<file path="config.mk">
export PLATFORM = ihp-sg13g2
export DESIGN_NAME = trng_collector
export DESIGN_NICKNAME = d
export VERILOG_FILES = /design/src/rtl/trng_pkg.sv /design/src/rtl/trng_collector_vn_debias.sv /design/src/rtl/trng_collector.sv
export SDC_FILE = /design/constraint.sdc
export NUM_CORES = 1
export LEC_CHECK = 0
export BUFFER_PORTS_ARGS = -buffer_cell sg13g2_buf_4
export CAP_MARGIN = 40
export CORE_MARGIN = 22
export CORE_UTILIZATION = 35
export DETAILED_ROUTE_END_ITERATION = 8
export SLEW_MARGIN = 20
export SYNTH_ARGS = -nofsm -noshare
export SYNTH_HDL_FRONTEND = slang
export SYNTH_SLANG_ARGS = --single-unit
</file>
<file path="constraint.sdc">
create_clock -name clk -period 3.6 [get_ports clk]
set_clock_uncertainty 0.05 [all_clocks]
set_input_delay 0 -clock clk [delete_from_list [all_inputs] [get_ports clk]]
set_output_delay 0 -clock clk [all_outputs]
set_load 0.01 [all_outputs]
</file>
<file path="src/rtl/trng_pkg.sv">
// Shared types and default parameters for the RO entropy post-processing path.
package trng_pkg;

    typedef enum logic [2:0] {
        ST_IDLE,
        ST_WAIT_RDY,
        ST_WARMUP,
        ST_COLLECT,
        ST_HOLD,
        ST_FAIL
    } trng_state_t;

    localparam int DEF_WORD_W     = 32;
    localparam int DEF_SAMPLE_DIV = 4;
    localparam int DEF_WARMUP_CYC = 16;
    localparam int DEF_REP_LIMIT  = 32;
    localparam int REP_W          = 8;

endpackage

</file>
<file path="src/rtl/trng_collector_vn_debias.sv">
// Von Neumann debiaser: pairs consecutive strobed samples, emits the first bit of
// every unequal pair and drops equal pairs.
module vn_debias
    import trng_pkg::*;
(
    input  logic clk,
    input  logic rst,
    input  logic i_clr,
    input  logic i_stb,
    input  logic i_bit,
    output logic o_accept,
    output logic o_bit
);

    logic r_phase;
    logic r_a;

    always_ff @(posedge clk or negedge rst) begin
        if (!rst) begin
            r_phase <= 1'b0;
            r_a     <= 1'b0;
        end else if (i_clr) begin
            r_phase <= 1'b0;
            r_a     <= 1'b0;
        end else if (i_stb) begin
            if (!r_phase) begin
                r_a <= i_bit;
            end
            r_phase <= ~r_phase;
        end
    end

    // Accept is combinational on the second strobe so the word fills in the same cycle.
    assign o_accept = i_stb && r_phase && (r_a != i_bit);
    assign o_bit    = r_a;

endmodule

</file>
<file path="src/rtl/trng_collector.sv">
// Drives the RO enable chain, samples its output at a divided rate, debiases,
// runs a repetition-count health test and offers packed words on valid/ready.
module trng_collector
    import trng_pkg::*;
#(
    parameter int WORD_W     = DEF_WORD_W,
    parameter int SAMPLE_DIV = DEF_SAMPLE_DIV,
    parameter int WARMUP_CYC = DEF_WARMUP_CYC,
    parameter int REP_LIMIT  = DEF_REP_LIMIT
) (
    input  logic              clk,
    input  logic              rst,
    input  logic              run_i,
    output logic              enable_o,
    input  logic              ro_ready_i,
    input  logic              rnd_i,
    output logic [WORD_W-1:0] data_o,
    output logic              valid_o,
    input  logic              ready_i,
    output logic              health_fail_o
);

    localparam int CNT_W  = $clog2(WORD_W + 1);
    localparam int DIV_W  = (SAMPLE_DIV > 1) ? $clog2(SAMPLE_DIV) : 1;
    localparam int WARM_W = (WARMUP_CYC > 1) ? $clog2(WARMUP_CYC) : 1;

    trng_state_t       r_state;
    trng_state_t       w_state_next;
    logic [DIV_W-1:0]  r_div;
    logic [CNT_W-1:0]  r_cnt;
    logic [WARM_W-1:0] r_warm;
    logic [REP_W-1:0]  r_rep;
    logic [REP_W-1:0]  w_rep_next;
    logic              r_prev;
    logic              r_seen;
    logic [WORD_W-1:0] r_word;
    logic              w_tick;
    logic              w_accept;
    logic              w_vn_bit;
    logic              w_word_done;
    logic              w_rep_hit;
    logic              w_warm_done;

    assign w_tick      = (r_state == ST_COLLECT) && (r_div == DIV_W'(SAMPLE_DIV - 1));
    assign w_word_done = w_accept && (r_cnt == CNT_W'(WORD_W - 1));
    assign w_warm_done = (r_warm == WARM_W'(WARMUP_CYC - 1));
    assign w_rep_hit   = w_tick && (w_rep_next >= REP_W'(REP_LIMIT));

    always_comb begin
        w_rep_next = r_rep;
        if (!r_seen || (rnd_i != r_prev)) begin
            w_rep_next = REP_W'(1);
        end else if (r_rep != {REP_W{1'b1}}) begin
            w_rep_next = r_rep + REP_W'(1);
        end
    end

    // Pairing restarts whenever we are not actively collecting (warmup exit, HOLD, aborts).
    vn_debias u_vn (
        .clk      (clk),
        .rst      (rst),
        .i_clr    (r_state != ST_COLLECT),
        .i_stb    (w_tick),
        .i_bit    (rnd_i),
        .o_accept (w_accept),
        .o_bit    (w_vn_bit)
    );

    always_ff @(posedge clk or negedge rst) begin
        if (!rst) begin
            r_state <= ST_IDLE;
            r_div   <= '0;
            r_cnt   <= '0;
            r_warm  <= '0;
            r_rep   <= '0;
            r_prev  <= 1'b0;
            r_seen  <= 1'b0;
            r_word  <= '0;
        end else begin
            r_state <= w_state_next;

            if (r_state == ST_WARMUP) begin
                r_warm <= r_warm + WARM_W'(1);
            end else begin
                r_warm <= '0;
            end

            if ((r_state != ST_COLLECT) || w_tick) begin
                r_div <= '0;
            end else begin
                r_div <= r_div + DIV_W'(1);
            end

            if (r_state != ST_COLLECT) begin
                r_cnt <= '0;
            end else if (w_accept) begin
                r_cnt <= r_cnt + CNT_W'(1);
            end

            // The repetition run spans word boundaries; it restarts only on a fresh start.
            if (r_state inside {ST_IDLE, ST_WAIT_RDY, ST_WARMUP}) begin
                r_rep  <= '0;
                r_seen <= 1'b0;
            end else if (w_tick) begin
                r_rep  <= w_rep_next;
                r_prev <= rnd_i;
                r_seen <= 1'b1;
            end

            if (w_accept) begin
                r_word <= {r_word[WORD_W-2:0], w_vn_bit};
            end
        end
    end

    always_comb begin
        w_state_next  = r_state;
        enable_o      = 1'b0;
        valid_o       = 1'b0;
        health_fail_o = 1'b0;
        unique case (r_state)
            ST_IDLE: begin
                if (run_i) w_state_next = ST_WAIT_RDY;
            end
            ST_WAIT_RDY: begin
                enable_o = 1'b1;
                if (!run_i)          w_state_next = ST_IDLE;
                else if (ro_ready_i) w_state_next = ST_WARMUP;
            end
            ST_WARMUP: begin
                enable_o = 1'b1;
                if (!run_i)           w_state_next = ST_IDLE;
                else if (w_warm_done) w_state_next = ST_COLLECT;
            end
            ST_COLLECT: begin
                enable_o = 1'b1;
                if (w_rep_hit)        w_state_next = ST_FAIL;
                else if (!run_i)      w_state_next = ST_IDLE;
                else if (w_word_done) w_state_next = ST_HOLD;
            end
            ST_HOLD: begin
                enable_o = 1'b1;
                valid_o  = 1'b1;
                if (ready_i) w_state_next = run_i ? ST_COLLECT : ST_IDLE;
            end
            ST_FAIL: begin
                health_fail_o = 1'b1;
            end
            default: begin
                w_state_next = ST_IDLE;
            end
        endcase
    end

    assign data_o = r_word;

endmodule
</file>
==> metrics, run 1 <==
WP data required=3.76 ns; Die X=162.5 um; clk buf depth=2; total die area=26,410 um^2; combinational power share=6.7%; Clock transition at path regs=0.03 ns; I/O Buffers=40; hold path depth=6; post-synthesis cell count=236; Hold Crit Class=in2reg; Worst-Margin Slew=0.3264 ns; grt ovf=0; Startpoint Class=register; Tapcell Cnt=0; r2r worst-path depth=6; fin crit share=43.28%; DRC errors left=0; largest net degree at the start of global routing=17; crit path max fanout=8; CP endpoint=data_o[18]; sequential cell area fraction in the yosys report=58.80%; Finish-stage setup viols=0; status=complete, but fails checks; VDD IR max=0.002305 V; relative slew slack=86.98%; Synthesis Warnings=1; Yosys reg bits=59; P per Cell Area=258.8 nW/um^2; later-pin clock latency in the skew report=0.33 ns; Critical Path Start=u_vn.o_bit; sw frac=16.41%; DR iter-0 viols=76; Die Span Y=162.5 um; min cycle time layout=1.558 ns; drt wl/cell=25.02 um; RSZ-0062 raised after global routing=false; initial antenna violation count=0; worst reg2reg setup slack=2.04 ns; Initial Util=35.52%; buffer count from post-CTS setup fixing=0; GRT Total Usage=4.271%; Top FF cell, synth=dfrbpq_1; DP HPWL=5764 um; failing checks=fanout limit; share of the synthesized area in the top cell type=58.80%; synth cell count leaders=dfrbpq_1, mux2_1, nor2_1; MaxCap Viol Count=0; antenna diode instance count=0; final hold vios=0; Pre-antenna DRT Iters=4; post-synth top area cell=dfrbpq_1; clock sink count=59; # rows=31; GPL Wtd Cong=0.4874; Tot Pwr=1.542 mW; part of the power in registers=59.4%; pins over their fanout limit=1; top-level I/O count=41; Yosys cell types=27; first-pass GRT wire length=12,610 um; WS Path Type=reg2reg; ANT nets after route=0; setup slack after layout=2.042 ns; Setup crit end kind=register; reg-to-reg endpoint=data_o[18]; Synth Cell Area=4915 um^2; WP data arrival=1.71 ns; worst r2r src=u_vn.o_bit; drt total wl=7807 um; worst slack at placement=2.045 ns; Psw=253.0 uW; CTS tree=done; Layout Nets=315; DR vias=1,835; total CTS buffers=17; Area Growth Syn to Fin=21.19%; core area=13,840 um^2; Fmax=641.8 MHz; Leak=531.2 nW; synthesized net count=242; setup TNS=0 ns; root buffer cell=buf_4; top-count cell post-synth=dfrbpq_1; cell internal pwr=1.288 mW; DR vias/cell=5.881; Synth area leaders=dfrbpq_1, mux2_1, o21ai_1; Clk pwr share=33.9%; share of cells above drive strength 1=19.23%; vias in the first global route=1,982; Avg Inst Size Synth=20.83 um^2; htree depth=4; Slew Limit Fails=0
-- cells by family (layout without fill, tap and decap cells) --
group | count (synthesis) | in the layout | share of synthesized area, %
AND/OR/NAND/NOR | 72 | 72 | 13.22
flip-flops | 59 | 59 | 58.80
AO/OA/AOI/OAI | 38 | 38 | 7.197
multiplexers | 32 | 32 | 11.81
buffers and inverters | 21 | 97 | 4.836
XOR/XNOR | 14 | 14 | 4.134
-- metrics by stage --
step                      hold slack [ns]  std cells  utilization (%)  instance area, um^2
after floorplan                   0.03162        236                -                 4915
after global placement             0.1365        285            39.43                 5456
after detailed placement           0.1348        285            39.43                 5456
after CTS                        0.007639        312            43.05                 5957
after global routing              0.07996        312            43.05                 5957
final                             0.02870        312            43.05                 5957
-- placed cells by master (no fill, tap or decap), types with 3 or more instances in the layout --
master	synthesis	layout
nand3b_1	4	4
xor2_1	7	7
dfrbpq_1	59	59
nor2_1	27	27
dlygate4sd3_1	0	5
nand3_1	5	5
buf_1	3	19
and2_1	3	3
xnor2_1	7	7
nand2b_1	4	4
inv_1	11	16
a21oi_1	11	11
mux2_1	32	32
o21ai_1	24	24
and3_1	3	3
nand2_1	12	12
buf_8	6	16
buf_4	1	41
and4_1	3	3
-- worst max-delay path: stages, from the launching register on --
cell and delay [ns]:
dfrbpq_1 0.22, xor2_1 0.14, nand4_1 0.22, nor2_2 0.12, buf_1 0.22, buf_1 0.26
mux2_1 0.21
-- sequential cells by signal, indices dropped and copies added (netlist names), 2 cells and up --
name     count
data_o      32
r_state      3
r_div        2
r_warm       4
r_cnt        6
r_rep        8
-- final cells by class --
cell class,count,area [um^2]
Inverter,11,59.88
Sequential cell,59,2890
Clock inverter,5,27.22
Multi-Input combinational cell,156,1787
Timing Repair Buffer,64,800.2
Fill cell,825,7880
Clock buffer,17,391.9
-- power by group through the flow --
stage	Combinational [mW]	Clock [mW]	Sequential, mW
CTS	0.105	0.533	0.916
floorplan	0.0785	0	0.924
global route	0.116	0.560	0.917
global placement	0.0969	0	0.924
detailed placement	0.0966	0	0.926
finish	0.103	0.522	0.916
-- routing by layer --
metal   vias up  wire, um  GRT usage (%)
Metal4        0        39              0
Metal2      815      4552          11.27
Metal3        8      3216          6.404
Metal1     1012         -              -
Metal5        -         0              0
-- how the worst min path moves through the flow --
stage                    start          to  slack, ns
CTS                 ro_ready_i  r_state[0]      0.008
global placement           rst  data_o[17]       0.14
floorplan                rnd_i   data_o[0]       0.03
global route        ro_ready_i  r_state[0]       0.08
finish              ro_ready_i  r_state[0]       0.03
detailed placement       rnd_i   data_o[0]       0.13
-- timing repair --
action / 4_1_cts / 5_1_grt
setup endpoints to repair: 0 / 0
hold endpoints to repair: 9 / 0
gates resized for setup: 0 / 0
hold buffers: 5 / 0
(Power assumes the default switching activity.)
==> run 2, diff against run 1 <==
- clock period: 3.6 -> 1.3 ns (I/O delays scaled with it)
==> metrics, run 2 (synthesis results as in run 1) <==
status=complete, but fails checks; failing checks=fanout limit; # rows=31; WS Path Type=reg2reg; first-pass GRT wire length=12,190 um; DR vias=1,818; Slew Limit Fails=0; pins over their fanout limit=1; Die X=162.5 um; htree depth=4; Area Growth Syn to Fin=22.96%; buffer count from post-CTS setup fixing=0; DP HPWL=5684 um; P per Cell Area=705.0 nW/um^2; Worst-Margin Slew=0.2898 ns; share of cells above drive strength 1=21.07%; Pre-antenna DRT Iters=4; final std cells w/o fill=318; DR iter-0 viols=61; max reg flops=32; commonest non-fill, non-tap cell in the layout=dfrbpq_1; Startpoint Class=register; most frequent cells in the layout=dfrbpq_1, buf_4, mux2_1; Die Span Y=162.5 um; GRT Total Usage=4.086%; root buffer cell=buf_4; core area=13,840 um^2; vias in the first global route=1,985; initial antenna violation count=0; drt wl/cell=23.50 um; Placed Area=5539 um^2; largest net degree at the start of global routing=17; Clock transition at path regs=0.03 ns; WL Metal3=3097 um; DR vias/cell=5.717; total CTS buffers=17; DRC errors left=0; Metal4 wire length=29 um; crit path max fanout=8; Initial Util=35.52%; Leak=530.0 nW; total placed cells including tap cells=291; Final Cell Area=6044 um^2; Setup crit end kind=register; Fmax=831.6 MHz; final hold vios=0; ANT nets after route=0; Tapcell Cnt=0; WP data required=1.45 ns; MaxCap Viol Count=0; Layout Nets=321; I/O Buffers=40; drt total wl=7472 um; min cycle time layout=1.202 ns; grt ovf=0; setup TNS=0 ns; later-pin clock latency in the skew report=0.32 ns; WP data arrival=1.36 ns; CTS tree=done; antenna diode instance count=0; RSZ-0062 raised after global routing=false; Tot Pwr=4.261 mW; Finish-stage setup viols=0; fin crit share=92.50%; DRT Metal2 WL=4344 um; GPL Wtd Cong=0.4859; relative slew slack=88.44%; clock sink count=59; Hold Crit Class=in2reg; top-level I/O count=41; VDD IR max=0.01026 V; clk buf depth=2; total die area=26,410 um^2
run 2: final cells by class:
cell class              count  area, um^2
inverters                  11       59.88
fillers                   799        7793
clock inverters             5       27.22
multi-input cells         156        1791
flip-flops and latches     59        2890
repair buffers             70       883.6
clock buffers              17       391.9
run 2: per-layer routing:
layer   vias up  track usage, %  share of wire (%)
Metal1     1018               -                  -
Metal3       10           6.324                 41
Metal5        -               0                  0
Metal4        0               0               0.39
Metal2      790           10.52                 58
run 2: worst paths after layout:
kind	startpoint	endpoint	slack [ns]	cells past startpoint
max	u_vn.o_bit	data_o[21]	0.1	6
min	rnd_i	data_o[0]	0.19	3
max in group asynchronous	rst	data_o[28]	0.52	4
min reg2reg	r_warm[0]	r_warm[0]	0.25	1
max reg2reg	u_vn.o_bit	data_o[21]	0.1	6
min in group asynchronous	rst	data_o[21]	0.20	2
run 2: worst max-delay path, cell delays in order (launching register included):
cell and delay [ns]:
dfrbpq_1 0.21, xor2_1 0.13, nand4_1 0.17, nor2_2 0.10
buf_8 0.10, buf_2 0.14, mux2_1 0.19
run 2: report_power, final:
group          internal (mW)  switching (mW)
clock                  0.935           0.505
combinational          0.115           0.165
sequential              2.51          0.0260
run 2: timing repair:
item	in CTS	in global routing
hold endpoints to repair	17	0
hold buffers	5	0
gates resized for setup	0	1
endpoints found under the setup margin	0	2
run 2: metrics by stage:
step / hold WS (ns) / utilization, % / setup WS, ns
after floorplan: 0.03162 / - / 0.1388
after global placement: 0.1428 / 40.03 / 0.1188
after detailed placement: 0.1430 / 40.03 / 0.1026
after CTS: 0.1882 / 43.65 / 0.09312
after global routing: 0.1790 / 43.68 / 0.005985
final: 0.1924 / 43.68 / 0.09756
